## config.mk

```make
export PLATFORM = asap7
export DESIGN_NAME = traffic_phase_fsm
export DESIGN_NICKNAME = d
export VERILOG_FILES = /design/src/rtl/traffic_pkg.sv /design/src/rtl/ped_req_sync.sv /design/src/rtl/traffic_phase_fsm.sv
export SDC_FILE = /design/constraint.sdc
export NUM_CORES = 1
export LEC_CHECK = 0
export CAP_MARGIN = 15
export CORE_MARGIN = 1
export CORE_UTILIZATION = 55
export CORNER = TC
export CTS_CLUSTER_SIZE = 40
export DETAILED_ROUTE_END_ITERATION = 16
export DONT_BUFFER_PORTS = 1
export HOLD_SLACK_MARGIN = 3.0
export PLACE_DENSITY = 0.73
export SLEW_MARGIN = 20
export SYNTH_ARGS = -nofsm -noshare
export SYNTH_HDL_FRONTEND = slang
export SYNTH_SLANG_ARGS = --single-unit
export TNS_END_PERCENT = 20
```

## constraint.sdc

```tcl
# times in ps, capacitances in fF
create_clock -name clk -period 520 [get_ports clk]
set_clock_uncertainty 10 [all_clocks]
set_input_delay 104 -clock clk [delete_from_list [all_inputs] [get_ports clk]]
set_output_delay 104 -clock clk [all_outputs]
set_load 5 [all_outputs]
```

## src/rtl/traffic_pkg.sv

```systemverilog
// Shared types and constants for the traffic phase sequencer: state codes, lamp encodings,
// default dwell presets and the countdown width.
package traffic_pkg;

  localparam int unsigned TMR_W = 7;

  typedef enum logic [2:0] {
    StAllRed   = 3'd0,
    StNsGreen  = 3'd1,
    StNsYellow = 3'd2,
    StEwGreen  = 3'd3,
    StEwYellow = 3'd4,
    StPedWalk  = 3'd5
  } phase_e;

  localparam logic [2:0] LAMP_RED = 3'b100;
  localparam logic [2:0] LAMP_YEL = 3'b010;
  localparam logic [2:0] LAMP_GRN = 3'b001;

  localparam logic [TMR_W-1:0] T_GREEN_DEF  = 7'd30;
  localparam logic [TMR_W-1:0] T_YELLOW_DEF = 7'd4;
  localparam logic [TMR_W-1:0] T_ALLRED_DEF = 7'd1;
  localparam logic [TMR_W-1:0] T_WALK_DEF   = 7'd10;

  typedef struct packed {
    logic [2:0] ns;
    logic [2:0] ew;
    logic       walk;
  } lamps_t;

  function automatic lamps_t decode_lamps(input phase_e p);
    lamps_t l;
    l = '{ns: LAMP_RED, ew: LAMP_RED, walk: 1'b0};
    unique case (p)
      StNsGreen:  l.ns = LAMP_GRN;
      StNsYellow: l.ns = LAMP_YEL;
      StEwGreen:  l.ew = LAMP_GRN;
      StEwYellow: l.ew = LAMP_YEL;
      StPedWalk:  l.walk = 1'b1;
      default:    l = '{ns: LAMP_RED, ew: LAMP_RED, walk: 1'b0};
    endcase
    return l;
  endfunction

endpackage

```

## src/rtl/ped_req_sync.sv

```systemverilog
// Two-flop synchronizer for the raw pedestrian button followed by a rising-edge detector
// that emits a single-cycle pulse.
module ped_req_sync (
  input  logic clk,
  input  logic rst,
  input  logic req,
  output logic pulse
);

  // [0],[1] are the synchronizer stages, [2] holds the previous synchronized level.
  logic [2:0] sync_q;

  always_ff @(posedge clk or posedge rst) begin
    if (rst) begin
      sync_q <= '0;
    end else begin
      sync_q <= {sync_q[1:0], req};
    end
  end

  assign pulse = sync_q[1] & ~sync_q[2];

endmodule

```

## src/rtl/traffic_phase_fsm.sv

```systemverilog
// Phase sequencer: walks the vehicle/pedestrian phases, loads the external countdown on every
// phase entry and advances when the countdown reports expiry.
module traffic_phase_fsm
  import traffic_pkg::*;
#(
  parameter logic [TMR_W-1:0] T_GREEN  = T_GREEN_DEF,
  parameter logic [TMR_W-1:0] T_YELLOW = T_YELLOW_DEF,
  parameter logic [TMR_W-1:0] T_ALLRED = T_ALLRED_DEF,
  parameter logic [TMR_W-1:0] T_WALK   = T_WALK_DEF
) (
  input  logic             clk,
  input  logic             rst,
  input  logic             ped_req,
  input  logic             tmr_active,
  output logic             tmr_start,
  output logic [TMR_W-1:0] tmr_preset,
  output logic [2:0]       ns_light,
  output logic [2:0]       ew_light,
  output logic             walk,
  output logic [2:0]       phase
);

  phase_e state_q, state_d;
  logic   next_dir_q, next_dir_d;  // 0 = NS, 1 = EW
  logic   ped_pending_q, ped_pending_d;
  logic   tmr_start_q;
  lamps_t lamps_q, lamps_d;
  logic   expire;
  logic   ped_pulse;
  logic   entering_walk;

  ped_req_sync u_ped_req_sync (
    .clk   (clk),
    .rst   (rst),
    .req   (ped_req),
    .pulse (ped_pulse)
  );

  // The count seen during the load cycle is stale, so expiry is masked while loading.
  assign expire = !tmr_active && !tmr_start_q;

  always_comb begin
    state_d    = state_q;
    next_dir_d = next_dir_q;
    if (expire) begin
      unique case (state_q)
        StNsGreen:  state_d = StNsYellow;
        StNsYellow: begin
          state_d    = StAllRed;
          next_dir_d = 1'b1;
        end
        StEwGreen:  state_d = StEwYellow;
        StEwYellow: begin
          state_d    = StAllRed;
          next_dir_d = 1'b0;
        end
        StAllRed:   state_d = ped_pending_q ? StPedWalk : (next_dir_q ? StEwGreen : StNsGreen);
        StPedWalk:  state_d = next_dir_q ? StEwGreen : StNsGreen;
        default:    state_d = StAllRed;
      endcase
    end
  end

  assign entering_walk = (state_d == StPedWalk) && (state_q != StPedWalk);

  // Clear on walk entry dominates a coincident set; presses during the walk are dropped.
  always_comb begin
    ped_pending_d = ped_pending_q;
    if (entering_walk) begin
      ped_pending_d = 1'b0;
    end else if (ped_pulse && (state_q != StPedWalk)) begin
      ped_pending_d = 1'b1;
    end
  end

  always_comb begin
    tmr_preset = T_ALLRED;
    unique case (state_q)
      StNsGreen, StEwGreen:   tmr_preset = T_GREEN;
      StNsYellow, StEwYellow: tmr_preset = T_YELLOW;
      StPedWalk:              tmr_preset = T_WALK;
      default:                tmr_preset = T_ALLRED;
    endcase
  end

  assign lamps_d = decode_lamps(state_d);

  always_ff @(posedge clk or posedge rst) begin
    if (rst) begin
      state_q       <= StAllRed;
      next_dir_q    <= 1'b0;
      ped_pending_q <= 1'b0;
      tmr_start_q   <= 1'b1;
      lamps_q       <= '{ns: LAMP_RED, ew: LAMP_RED, walk: 1'b0};
    end else begin
      state_q       <= state_d;
      next_dir_q    <= next_dir_d;
      ped_pending_q <= ped_pending_d;
      tmr_start_q   <= (state_d != state_q);
      lamps_q       <= lamps_d;
    end
  end

  assign tmr_start = tmr_start_q;
  assign ns_light  = lamps_q.ns;
  assign ew_light  = lamps_q.ew;
  assign walk      = lamps_q.walk;
  assign phase     = state_q;

endmodule

```

## asap7_excerpts/config.mk

```make
# Excerpt of asap7/config.mk
# The design's config.mk overrides what is set with ?=.
export DONT_USE_CELLS          = *x1p*_ASAP7* *xp*_ASAP7*
export DONT_USE_CELLS          += SDF* ICG*
export PLACE_DENSITY ?= 0.60
export MIN_ROUTING_LAYER       ?= M2
export MIN_CLK_ROUTING_LAYER   ?= M4
export MAX_ROUTING_LAYER       ?= M7
```

## asap7_excerpts/tech.lef

```lef
# Excerpt of asap7/lef/asap7_tech_1x_201209.lef
LAYER M1
  TYPE ROUTING ;
  DIRECTION VERTICAL ;
  PITCH 0.036 ;
  WIDTH 0.018 ;
END M1
LAYER M2
  TYPE ROUTING ;
  DIRECTION HORIZONTAL ;
  WIDTH 0.018 ;
  PITCH 0.045 0.036 ;
END M2
LAYER M3
  TYPE ROUTING ;
  DIRECTION VERTICAL ;
  PITCH 0.036 ;
  WIDTH 0.018 ;
END M3
LAYER M4
  TYPE ROUTING ;
  DIRECTION HORIZONTAL ;
  PITCH 0.048 ;
  WIDTH 0.024 ;
END M4
LAYER M5
  TYPE ROUTING ;
  DIRECTION VERTICAL ;
  PITCH 0.048 ;
  WIDTH 0.024 ;
END M5
LAYER M6
  TYPE ROUTING ;
  DIRECTION HORIZONTAL ;
  PITCH 0.064 ;
  WIDTH 0.032 ;
END M6
LAYER M7
  TYPE ROUTING ;
  DIRECTION VERTICAL ;
  PITCH 0.064 ;
  WIDTH 0.032 ;
  TYPE ROUTING ;
  DIRECTION VERTICAL ;
END M7
# Excerpt of asap7/lef/asap7sc7p5t_28_R_1x_220121a.lef
SITE asap7sc7p5t
  CLASS CORE ;
  SIZE 0.054 BY 0.270 ;
END asap7sc7p5t
```

## asap7_excerpts/setRC.tcl

```tcl
# Excerpt of asap7/setRC.tcl
# kohm/um and fF/um, for estimates until the routed wires are extracted.
set_layer_rc -layer M2 -resistance 4.62311E-02 -capacitance 1.84542E-01
set_layer_rc -layer M3 -resistance 3.63251E-02 -capacitance 1.53955E-01
set_layer_rc -layer M4 -resistance 2.03083E-02 -capacitance 1.89434E-01
set_layer_rc -layer M5 -resistance 1.93005E-02 -capacitance 1.71593E-01
set_layer_rc -layer M6 -resistance 1.18619E-02 -capacitance 1.76146E-01
set_layer_rc -layer M7 -resistance 1.25311E-02 -capacitance 1.47030E-01
set_wire_rc -signal -resistance 3.23151E-02 -capacitance 1.73323E-01
set_wire_rc -clock -resistance 5.13971E-02 -capacitance 1.44549E-01
```

## asap7_excerpts/cells.lib

```liberty
/* An excerpt, not the whole library; the values are those that the flow read. Cells: for some kinds
   of gate, the type with the most total area after synthesis (run 1). Some cells of the worst setup
   path after synthesis (run 1) are included. Some of that path's arcs have their delay table, in
   full. The other tables are samples, cut to their first index points. Units and nominal
   conditions, the same in each file, are given once. Everything else is left out. */
/* asap7/lib/NLDM/asap7sc7p5t_AO_RVT_TT_nldm_211120.lib.gz */
library (asap7sc7p5t_AO_RVT_TT_nldm_211120) {
  delay_model : table_lookup;
  capacitive_load_unit (1,ff);
  leakage_power_unit : "1pW";
  time_unit : "1ps";
  voltage_unit : "1V";
  input_threshold_pct_fall : 50;
  input_threshold_pct_rise : 50;
  nom_temperature : 25;
  nom_voltage : 0.7;
  output_threshold_pct_fall : 50;
  output_threshold_pct_rise : 50;
  slew_lower_threshold_pct_fall : 10;
  slew_lower_threshold_pct_rise : 10;
  slew_upper_threshold_pct_fall : 90;
  slew_upper_threshold_pct_rise : 90;
  operating_conditions (PVT_0P7V_25C) {
    process : 1;
    temperature : 25;
    voltage : 0.7;
  }
  cell (AO21x1_ASAP7_75t_R) {
    area : 0.08748;
    leakage_power () {
      value : 121.333;
    }
    pin (Y) {
      direction : output;
      function : "(A1 * A2) + (B)";
    }
    pin (A1) {
      direction : input;
      capacitance : 0.556025;
      rise_capacitance : 0.556025;
      fall_capacitance : 0.547479;
    }
    pin (A2) {
      direction : input;
      capacitance : 0.57002;
      rise_capacitance : 0.57002;
      fall_capacitance : 0.56961;
    }
    pin (B) {
      direction : input;
      capacitance : 0.570737;
      rise_capacitance : 0.56451;
      fall_capacitance : 0.570737;
    }
  }
}
/* asap7/lib/NLDM/asap7sc7p5t_INVBUF_RVT_TT_nldm_220122.lib.gz */
library (asap7sc7p5t_INVBUF_RVT_TT_nldm_211120) {
  lu_table_template (delay_template_7x7_x1) {
    variable_1 : input_net_transition;
    variable_2 : total_output_net_capacitance;
  }
  cell (BUFx2_ASAP7_75t_R) {
    area : 0.0729;
    pin (Y) {
      direction : output;
      function : "A";
      timing () {
        related_pin : "A";
        timing_sense : positive_unate;
        timing_type : combinational;
        cell_rise (delay_template_7x7_x1) {
          index_1 ("5, 10, 20, 40, 80, 160, 320");
          index_2 ("1.44, 2.88, 5.76, 11.52, 23.04, 46.08, 92.16");
          values ( \
            "17.1391, 20.4947, 26.5415, 38.1179, 60.9729, 106.576, 197.685", \
            "18.9382, 22.2233, 28.3809, 39.8884, 62.7182, 108.327, 199.436", \
            "22.2077, 25.515, 31.5351, 43.0399, 65.9169, 111.526, 202.637", \
            "27.6291, 31.04, 37.1229, 48.6769, 71.4952, 117.088, 208.215", \
            "34.9755, 38.488, 44.615, 56.2311, 79.1033, 124.755, 215.846", \
            "44.65, 48.4698, 54.6971, 66.3408, 89.2373, 135.164, 226.117", \
            "56.8816, 61.3067, 67.9985, 79.7046, 102.412, 148.057, 239.265" \
          );
        }
      }
    }
    pin (A) {
      direction : input;
      capacitance : 0.534279;
      rise_capacitance : 0.534279;
      fall_capacitance : 0.53423;
    }
  }
  cell (INVx1_ASAP7_75t_R) {
    area : 0.04374;
    leakage_power () {
      value : 51.1588;
    }
    pin (Y) {
      direction : output;
      function : "!A";
    }
    pin (A) {
      direction : input;
      capacitance : 0.619928;
      rise_capacitance : 0.619928;
      fall_capacitance : 0.619647;
    }
  }
}
/* asap7/lib/NLDM/asap7sc7p5t_SEQ_RVT_TT_nldm_220123.lib */
library (asap7sc7p5t_SEQ_RVT_TT_nldm_220123) {
  lu_table_template (delay_template_7x7) {
    variable_1 : input_net_transition;
    variable_2 : total_output_net_capacitance;
  }
  power_lut_template (passive_power_template_7x1) {
    variable_1 : input_transition_time;
  }
  cell (DFFASRHQNx1_ASAP7_75t_R) {
    area : 0.37908;
    leakage_power () {
      value : 288.555;
    }
    pin (QN) {
      direction : output;
      function : "IQN";
      timing () {
        related_pin : "CLK";
        timing_sense : non_unate;
        timing_type : rising_edge;
        cell_rise (delay_template_7x7) {
          index_1 ("5, 10, 20, 40, 80, 160, 320");
          index_2 ("0.72, 1.44, 2.88, 5.76, 11.52, 23.04, 46.08");
          values ( \
            "51.286, 56.4726, 65.0016, 79.1087, 103.387, 149.391, 240.437", \
            "53.0107, 58.1956, 66.7304, 80.8384, 105.117, 151.12, 242.151", \
            "56.3661, 61.5683, 70.0939, 84.197, 108.496, 154.343, 245.679", \
            "61.9452, 67.1315, 75.668, 89.7751, 114.05, 160.054, 251.087", \
            "69.8395, 75.034, 83.5705, 97.6775, 121.97, 167.944, 259.157", \
            "80.5917, 85.7686, 94.3048, 108.414, 132.658, 178.637, 269.669", \
            "94.6007, 99.7828, 108.309, 122.414, 146.703, 192.672, 283.54" \
          );
        }
      }
    }
    pin (CLK) {
      direction : input;
      capacitance : 0.462899;
      rise_capacitance : 0.462899;
      fall_capacitance : 0.461096;
      internal_power () {
        when : "(!D * !RESETN * !SETN * !QN)";
        rise_power (passive_power_template_7x1) {
          index_1 ("5, 10");
          values ( \
            "0.267014, 0.264108" \
          );
        }
      }
    }
    pin (D) {
      direction : input;
      capacitance : 0.561679;
      rise_capacitance : 0.561679;
      fall_capacitance : 0.558755;
    }
    pin (RESETN) {
      direction : input;
      capacitance : 0.73979;
      rise_capacitance : 0.73979;
      fall_capacitance : 0.737324;
    }
    pin (SETN) {
      direction : input;
      capacitance : 1.07945;
      rise_capacitance : 1.07724;
      fall_capacitance : 1.07945;
    }
    ff (IQN,IQNN) {
      clear : "!SETN";
      clocked_on : "CLK";
      next_state : "!D";
      preset : "!RESETN";
    }
  }
}
```

### Cells and area after synthesis (run 1), for the excerpt's cell types

Instances and area:

| cell type | count | area of all instances (um2) |
|---|---|---|
| DFFASRHQNx1 | 16 | 6.065 |
| AO21x1 | 10 | 0.875 |
| INVx1 | 15 | 0.656 |
| BUFx2 | 3 | 0.219 |
| other types (22) | 43 | 4.243 |
| total | 87 | 12.058 |

### Worst setup path after synthesis (run 1), arc by arc

OpenSTA, ideal clock, no wires.

| start of the path | value |
|---|---|
| path type | register to output |
| launch clock arrival | 0.0 ps |

Arc by arc:

| cell type | pins | edges | slew at the input (ps) | fanout | load capacitance (fF) | arc delay (ps) | output arrival (ps) |
|---|---|---|---|---|---|---|---|
| DFFASRHQNx1 | CLK -> QN | rise -> rise | 0.0 | 5 | 4.23 | 69.9 | 69.9 |
| BUFx3 | A -> Y | rise -> rise | 50.5 | 10 | 6.89 | 35.8 | 105.7 |
| NOR2x1 | A -> Y | rise -> fall | 25.1 | 2 | 1.59 | 18.4 | 124.0 |
| NOR2x1 | B -> Y | fall -> rise | 19.5 | 2 | 5.53 | 31.8 | 155.9 |
| BUFx2 | A -> Y | rise -> rise | 52.0 | 1 | 5.00 | 37.8 | 193.6 |

| end of the path | value |
|---|---|
| data arrival time | 193.6 ps |
| data required time | 406.0 ps |
| slack | 212.4 ps |

==> reports/metrics.yaml, run 1 <==
r2r-end: "ns_light[2]"
cts.repair.resized: 0
via_per_inst: 5.69
worst_ep_required_time_ps: 406
grt_pass1_vias: 710
die_height_um: 6.68
pin_count: 22
synth_flop_cell: "DFFASRHQNx1"
peakVddDrop_mv: 3.99
cap_violations: 0
finalHoldViolCount: 0
clk_latency_ps: 44
ys_ff_latch: 16
drc_errors: 0
status: "complete, no violations"
ctsHoldBuffers: 0
grt_pass1_wl_um: 322
slew_viol_final: 0
cts_max_path_buffers: 2
critPathKind: "reg2out"
yosysTopAreaCell: "DFFASRHQNx1"
synth.distinct_cells: 26
gp_congestion: 0.482
min_delay_worst_endpoint: "u_ped_req_sync.sync_q[0]"
fp-row-count: 17
synth_top_area_frac: 0.503
syn_inst: 87
max_freq_mhz: 2760
cts_tree: "done"
clk_pin_slew_ps: 28
synthTopCellsByArea: "DFFASRHQNx1 50%, AO21x1 7.3%, INVx1 5.4%"
antenna-diode-count: 0
finalPower_w: 0.000181
synth_warnings: 1
period_needed_ps: 363
cts_setup_buffers: 0
first_pass_iters: 2
cpPeakStageDelay_ps: 112
overflow: 0
placement.io_buffers: 0
routedWlPerCell_um: 1.43
critPathLaunchType: "register"
drive_gt1_frac: 0.188
seq_area_frac_synth: 0.503
setup.worst_path.end_class: "primary output"
final_nets: 106
tns_ps: 0
slowest_stage: "DFFASRHQNx1"
finalCritPeriodShare: 0.697
first_iter_violations: 6
grt_max_degree: 17
crit_buf_inv: 0
clockRootBuffer: "BUFx2"
p_leak_nw: 7.87
wl_um: 193
tightest_slew_ps: 137
r2r_setup_slack_ps: 257
vias: 768
cts.sinks: 16
crit_chain: "NOR2x1, NOR2x1"
nFillCells: 111
multi_input_area_um2: 4.48
r2r_cells: 4
hold_path_class: "in2reg"
seq_area_um2: 6.07
cts_buffers: 3
maxSlewHeadroom: 0.573
dp_hpwl_um: 142
async_flop_share: 1.00
cp_top_family: "flip-flops"
core_area_um2: 21.3
power.density_nw_per_um2: 13300
hold_depth: 0
dieArea_um2: 44.6
crit_arrival_ps: 249
finalSetupViolations: 0
reg2reg_from: "phase[0]"
crit_top_cell: "NOR2x1"
start_util: 0.566
rsz0062_at_grt: "no"
die_width_um: 6.68
min_from: "ped_req"
synthToLayoutAreaGrowth_pct: 12.8
ant_nets: 0
synth_area_per_cell_um2: 0.139
cts_max_level: 1
synth_area_um2: 12.1
grt.total_usage: 0.0578
critPathMaxFanout: 14
==> metrics by stage <==
stage          setup WS (ps)  hold slack [ps]  cell area, um2  utilization  cells
3_5_place_dp             211             38.1            13.2        0.620    131
3_3_place_gp             214             38.0            13.2        0.620    131
2_1_floorplan            212             36.6            12.8            -    103
6_report                 157             30.8            13.6        0.638    135
5_1_grt                  151             27.3            13.6        0.638    135
4_1_cts                  158             29.8            13.6        0.638    135
==> cell type report <==
type                    count  area share
clock buffers               4      0.0289
inverters                  19      0.0654
multi-input cells          44       0.329
flip-flops and latches     16       0.446
well taps                  34      0.0729
tie cells                  18      0.0579
==> power by group <==
| group | switching, W | leakage (nW) | internal [W] |
|---|---|---|---|
| Sequential | 0.0000178 | 2.74 | 0.0000473 |
| Clock | 0.0000112 | 0.443 | 0.0000124 |
| Combinational | 0.0000606 | 4.69 | 0.0000320 |
| Total | 0.0000896 | 7.87 | 0.0000917 |
==> cells in the mapped netlist, types with 3 or more instances <==
| library cell | instances |
|---|---|
| DFFASRHQNx1 | 16 |
| INVx1 | 15 |
| AO21x1 | 10 |
| AND3x1 | 7 |
| AO32x1 | 4 |
| INVx2 | 4 |
| BUFx2 | 3 |
| NAND2x1 | 3 |
| NOR2x1 | 3 |
==> cell families after synthesis <==
| group | share of synthesized area |
|---|---|
| compound gates | 0.158 |
| flops | 0.503 |
| other cells | 0.00726 |
| xor+xnor | 0.0133 |
| simple gates | 0.200 |
| buf+inv | 0.119 |
==> metal layers <==
metal | wire [um] | share of wire | vias to the layer above | GRT usage
M7 | 0 | 0 | - | 0
M6 | 0 | 0 | 0 | 0
M5 | 11 | 0.057 | 0 | 0.0328
M4 | 26 | 0.13 | 17 | 0.0282
M3 | 98 | 0.51 | 65 | 0.109
M2 | 56 | 0.29 | 400 | 0.116
M1 | - | - | 286 | -
==> cells in the final DEF, fill, tap and decap left out <==
| cell type | count |
|---|---|
| NAND2x1 | 3 |
| TIELOx1 | 2 |
| OAI21x1 | 1 |
| AO21x2 | 1 |
| OR2x2 | 1 |
| AND2x4 | 2 |
| INVx1 | 15 |
| XNOR2x2 | 1 |
| AND4x2 | 1 |
| BUFx2 | 3 |
| BUFx8 | 1 |
| AND3x1 | 7 |
| AND2x2 | 2 |
| TIEHIx1 | 16 |
| OA21x2 | 2 |
| AOI22x1 | 1 |
| NOR3x1 | 1 |
| AO21x1 | 10 |
| NOR2x1 | 3 |
| OR3x1 | 1 |
| AND4x1 | 2 |
| NAND2x2 | 1 |
| INVx2 | 4 |
| DFFASRHQNx1 | 16 |
| AO32x1 | 4 |
==> registers in the layout, indices dropped and copies added (netlist names) <==
name and flops:
next_dir_q 1, ew_light 3, ns_light 3, phase 3, walk 1, tmr_start 1
u_ped_req_sync.sync_q 3, ped_pending_q 1
==> worst reg2reg max path: stages (launching register included) <==
cell	delay (ps)
DFFASRHQNx1	102
INVx2	47
AO21x1	35
AO32x1	34
AOI22x1	16
==> worst max-delay path by stage <==
| stage | from | endpoint | slack, ps | cells after the start |
|---|---|---|---|---|
| after global routing | phase[1] | tmr_preset[2] | 151 | 2 |
| after global placement | phase[2] | tmr_preset[3] | 214 | 2 |
| after floorplan | phase[2] | tmr_preset[3] | 212 | 4 |
| after CTS | phase[1] | tmr_preset[2] | 158 | 2 |
| after detailed placement | phase[2] | tmr_preset[1] | 211 | 2 |
| final | phase[2] | tmr_preset[1] | 157 | 2 |
Power figures use the tool's default switching activity.
==> run 2: changes to the inputs <==
--- a/config.mk
+++ b/config.mk
@@ -7,13 +7,13 @@
 export LEC_CHECK = 0
 export CAP_MARGIN = 15
 export CORE_MARGIN = 1
-export CORE_UTILIZATION = 55
+export CORE_UTILIZATION = 54
 export CORNER = TC
 export CTS_CLUSTER_SIZE = 40
 export DETAILED_ROUTE_END_ITERATION = 16
 export DONT_BUFFER_PORTS = 1
 export HOLD_SLACK_MARGIN = 3.0
-export PLACE_DENSITY = 0.73
+export PLACE_DENSITY = 0.74
 export SLEW_MARGIN = 20
 export SYNTH_ARGS = -nofsm -noshare
 export SYNTH_HDL_FRONTEND = slang
==> constraint.sdc (replaced) <==
# times in ps, capacitances in fF
create_clock -name clk -period 315 [get_ports clk]
set_clock_uncertainty 10 [all_clocks]
set_input_delay 63 -clock clk [delete_from_list [all_inputs] [get_ports clk]]
set_output_delay 63 -clock clk [all_outputs]
set_load 5 [all_outputs]
==> reports/metrics.yaml, run 2 (synthesis results as in run 1) <==
dieArea_um2: 45.2  # +1.3%
clockRootBuffer: "BUFx2"
status: "complete, no violations"
finalCritPeriodShare: 0.941
grt_pass1_wl_um: 314  # -2.5%
fp-row-count: 17  # unchanged
rsz0062_at_grt: "no"
finalNonFillerCells: 140  # +3.7%
finalPower_w: 0.000302  # +67%
place_area_um2: 13.4  # +1.3%
finalSetupViolations: 0  # unchanged
final_nets: 112  # +5.7%
maxSlewHeadroom: 0.568  # -0.00472
period_needed_ps: 296
min_delay_worst_endpoint: "u_ped_req_sync.sync_q[0]"
first_iter_violations: 18  # +12
overflow: 0  # unchanged
start_util: 0.559  # -0.00651
clk_pin_slew_ps: 27  # about the same
dp_cells: 133  # +1.5%
r2r_cells: 5  # +1
p_leak_nw: 8.41  # +6.9%
slew_viol_final: 0  # unchanged
grt_pass1_vias: 701  # -1.3%
antenna-diode-count: 0  # unchanged
reg2reg_from: "phase[2]"
critPathLaunchType: "register"
cts_tree: "done"
synthToLayoutAreaGrowth_pct: 16.1
dp_hpwl_um: 148  # +4.0%
finalInstanceArea_um2: 14.0  # +2.9%
drc_errors: 0  # unchanged
holdWs_ps: 8.76  # -22.0 ps
max_freq_mhz: 3380
r2r_setup_slack_ps: 60  # -197 ps
via_per_inst: 5.71  # +0.45%
critPathKind: "reg2out"
first_pass_iters: 2  # unchanged
nFillCells: 134  # +21%
r2r-end: "ew_light[0]"
worst_ep_required_time_ps: 242  # -164 ps
vias: 800  # +4.2%
cts_buffers: 3  # unchanged
hold_path_class: "in2reg"
wl_m4_um: 25  # -3.8%
cts.sinks: 16  # unchanged
hold_depth: 1  # +1
drive_gt1_frac: 0.226  # +0.0383
ant_nets: 0  # unchanged
die_width_um: 6.73  # +0.64%
finalHoldViolCount: 0  # unchanged
min_from: "ped_req"
tns_ps: 0  # unchanged
critPathMaxFanout: 8  # -6
peakVddDrop_mv: 6.01  # +50%
cts_max_level: 1  # unchanged
tightest_slew_ps: 138  # +1.51 ps
die_height_um: 6.73  # +0.64%
wl_um: 197  # +2.1%
cts_max_path_buffers: 2  # unchanged
placement.io_buffers: 0  # unchanged
crit_arrival_ps: 223  # -25 ps
clk_latency_ps: 43  # about the same
cts.repair.resized: 0  # unchanged
power.density_nw_per_um2: 21600  # +62%
cap_violations: 0  # unchanged
wl_m2_um: 70  # +25%
grt_max_degree: 17  # unchanged
routedWlPerCell_um: 1.41  # -1.6%
setup.worst_path.end_class: "primary output"
core_area_um2: 21.6  # +1.2%
wl_m3_um: 95  # -3.1%
mostFrequentLayoutCells: "16 x DFFASRHQNx1, 16 x TIEHIx1, 15 x INVx1"
pin_count: 22  # unchanged
grt.total_usage: 0.0568  # -0.00108
gp_congestion: 0.523  # +8.4%
## run 2: final cells by class
class / count / area [um2] / area share
clock buffers: 3 / 0.219 / 0.0156
inverters: 19 / 0.889 / 0.0635
multi-input cells: 44 / 4.48 / 0.320
flip-flops and latches: 16 / 6.07 / 0.433
well taps: 34 / 0.991 / 0.0708
tie cells: 18 / 0.787 / 0.0563
repair buffers: 6 / 0.569 / 0.0406
## run 2: per-layer routing
layer,up-vias,share of wire,global-route usage
M3,61,0.48,0.108
M2,430,0.36,0.118
M5,0,0.030,0.0219
M6,0,0,0
M1,297,-,-
M4,12,0.13,0.0321
M7,-,0,0
## run 2: power by group
part | leakage, nW | internal [W] | total, W | switching (W)
Clock | 0.205 | 0.00000991 | 0.0000272 | 0.0000172
Combinational | 5.47 | 0.0000648 | 0.000179 | 0.000115
Sequential | 2.74 | 0.0000781 | 0.0000959 | 0.0000178
## run 2: through the flow
stage	setup slack, ps	util
floorplan	48.4	-
global placement	57.7	0.621
detailed placement	53.1	0.621
CTS	1.05	0.634
global route	9.50	0.649
finish	18.7	0.649
## run 2: worst max-delay path by stage
| stage | from | to | slack (ps) | depth (start not counted) |
|---|---|---|---|---|
| floorplan | phase[2] | tmr_preset[3] | 48 | 4 |
| global placement | phase[0] | tmr_preset[2] | 58 | 2 |
| detailed placement | phase[0] | ns_light[2] | 53 | 4 |
| CTS | phase[0] | tmr_preset[2] | 1 | 2 |
| global route | phase[1] | tmr_preset[0] | 10 | 3 |
| finish | phase[1] | tmr_preset[2] | 19 | 2 |
## run 2: critical path, stage by stage (launching register included)
cell         delay (ps)
DFFASRHQNx1          92
NAND2x1              36
XNOR2x2              50
## run 2: timing repair
item / 4_1_cts / 5_1_grt
setup buffers: 0 / 3
hold buffers: 1 / 0
endpoints found under the setup margin: 0 / 2
endpoints found under the hold margin: 1 / 0
==> run 3: changes to the inputs <==
--- a/config.mk
+++ b/config.mk
@@ -14,6 +14,7 @@
 export DONT_BUFFER_PORTS = 1
 export HOLD_SLACK_MARGIN = 3.0
 export PLACE_DENSITY = 0.74
+export RECOVER_POWER = 50
 export SLEW_MARGIN = 20
 export SYNTH_ARGS = -nofsm -noshare
 export SYNTH_HDL_FRONTEND = slang
==> reports/metrics.yaml, run 3 (synthesis results as in run 1) <==
p_leak_nw: 8.39  # -0.33%
grt_max_degree: 17  # unchanged
seq_area_um2: 6.07  # unchanged
holdWs_ps: 8.76  # unchanged
clk_pin_slew_ps: 27  # about the same
gp_congestion: 0.523  # unchanged
clk_latency_ps: 43  # about the same
worst_ep_required_time_ps: 242  # about the same
critPathMaxFanout: 8  # unchanged
overflow: 0  # unchanged
grt_pass1_vias: 701  # unchanged
nFillCells: 135  # +0.75%
cts_max_level: 1  # unchanged
routedWlPerCell_um: 1.41  # unchanged
final_nets: 112  # unchanged
finalSetupViolations: 0  # unchanged
synthToLayoutAreaGrowth_pct: 16.0
wl_m3_um: 95  # unchanged
maxSlewHeadroom: 0.568  # unchanged
wl_um: 197  # unchanged
antenna-diode-count: 0  # unchanged
dieArea_um2: 45.2  # unchanged
die_height_um: 6.73  # unchanged
crit_arrival_ps: 223  # about the same
peakVddDrop_mv: 6.00  # about the same
grt.total_usage: 0.0568  # unchanged
vias: 800  # unchanged
cts.sinks: 16  # unchanged
die_width_um: 6.73  # unchanged
setup.worst_path.end_class: "primary output"
hold_path_class: "in2reg"
drc_errors: 0  # unchanged
wl_m4_um: 25  # unchanged
drive_gt1_frac: 0.217  # -0.00943
ant_nets: 0  # unchanged
multi_input_area_um2: 4.48  # unchanged
tightest_slew_ps: 138  # unchanged
first_pass_iters: 2  # unchanged
rsz0062_at_grt: "no"
cts_buffers: 3  # unchanged
fp-row-count: 17  # unchanged
critPathLaunchType: "register"
first_iter_violations: 18  # unchanged
slew_viol_final: 0  # unchanged
critPathKind: "reg2out"
power.density_nw_per_um2: 21600  # about the same
status: "complete, no violations"
pin_count: 22  # unchanged
cts_tree: "done"
dp_hpwl_um: 148  # unchanged
mostFrequentLayoutCells: "16 x INVx1, 16 x DFFASRHQNx1, 16 x TIEHIx1"
cap_violations: 0  # unchanged
core_area_um2: 21.6  # unchanged
max_freq_mhz: 3380  # unchanged
finalCritPeriodShare: 0.941  # unchanged
wl_m2_um: 70  # unchanged
period_needed_ps: 296  # unchanged
finalHoldViolCount: 0  # unchanged
via_per_inst: 5.71  # unchanged
start_util: 0.559  # unchanged
cts_max_path_buffers: 2  # unchanged
placement.io_buffers: 0  # unchanged
clockRootBuffer: "BUFx2"
tns_ps: 0  # unchanged
grt_pass1_wl_um: 314  # unchanged
[run 3: cell count changes in the layout (fill, tap and decap cells not counted)]
cell   before  now
INVx1      15   16
INVx2       4    3
[run 3: final timing paths]
check,cells after the start,to,slack (ps),start
hold reg to reg,1,u_ped_req_sync.sync_q[1],38,u_ped_req_sync.sync_q[0]
max in group asynchronous,1,tmr_start,209,rst
setup / recovery,2,tmr_preset[2],19,phase[1]
setup reg to reg,5,ew_light[0],60,phase[2]
hold / removal,1,u_ped_req_sync.sync_q[0],9,ped_req
min in group asynchronous,1,next_dir_q,20,rst
[run 3: stage by stage]
stage	utilization	instances	setup slack (ps)	total power [W]	cell area (um2)
final	0.648	140	18.7	0.000302	14.0
after global routing	0.648	140	9.50	0.000313	14.0
after CTS	0.634	137	1.05	0.000293	13.7
after detailed placement	0.621	133	53.1	0.000266	13.4
after global placement	0.621	133	57.7	0.000265	13.4
after floorplan	-	103	48.4	0.000260	12.8
[run 3: layout make-up]
type / instances / area share
clock buffer: 3 / 0.0156
multi-input combinational: 44 / 0.320
sequential: 16 / 0.434
tap: 34 / 0.0709
timing repair buffer: 6 / 0.0407
tie: 18 / 0.0563
inverter: 19 / 0.0626
[run 3: worst max-delay path: stages, from the launching register on]
cell         delay (ps)
DFFASRHQNx1          92
NAND2x1              36
XNOR2x2              50
[run 3: report_power, final]
part	switching (W)	internal [W]
registers	0.0000178	0.0000781
logic	0.000114	0.0000648
clock network	0.0000172	0.00000991
total	0.000150	0.000153
[run 3: per-layer routing]
layer / part of all wire / GRT usage
M7: 0 / 0
M3: 0.48 / 0.108
M4: 0.13 / 0.0321
M5: 0.030 / 0.0219
M2: 0.36 / 0.118
M6: 0 / 0
[run 3: timing repair]
| action | in CTS | in global routing |
|---|---|---|
| endpoints found under the hold margin | 1 | 0 |
| endpoints found under the setup margin | 0 | 2 |
| setup buffers | 0 | 3 |
| hold buffers | 1 | 0 |
| gates resized for setup | 0 | 0 |
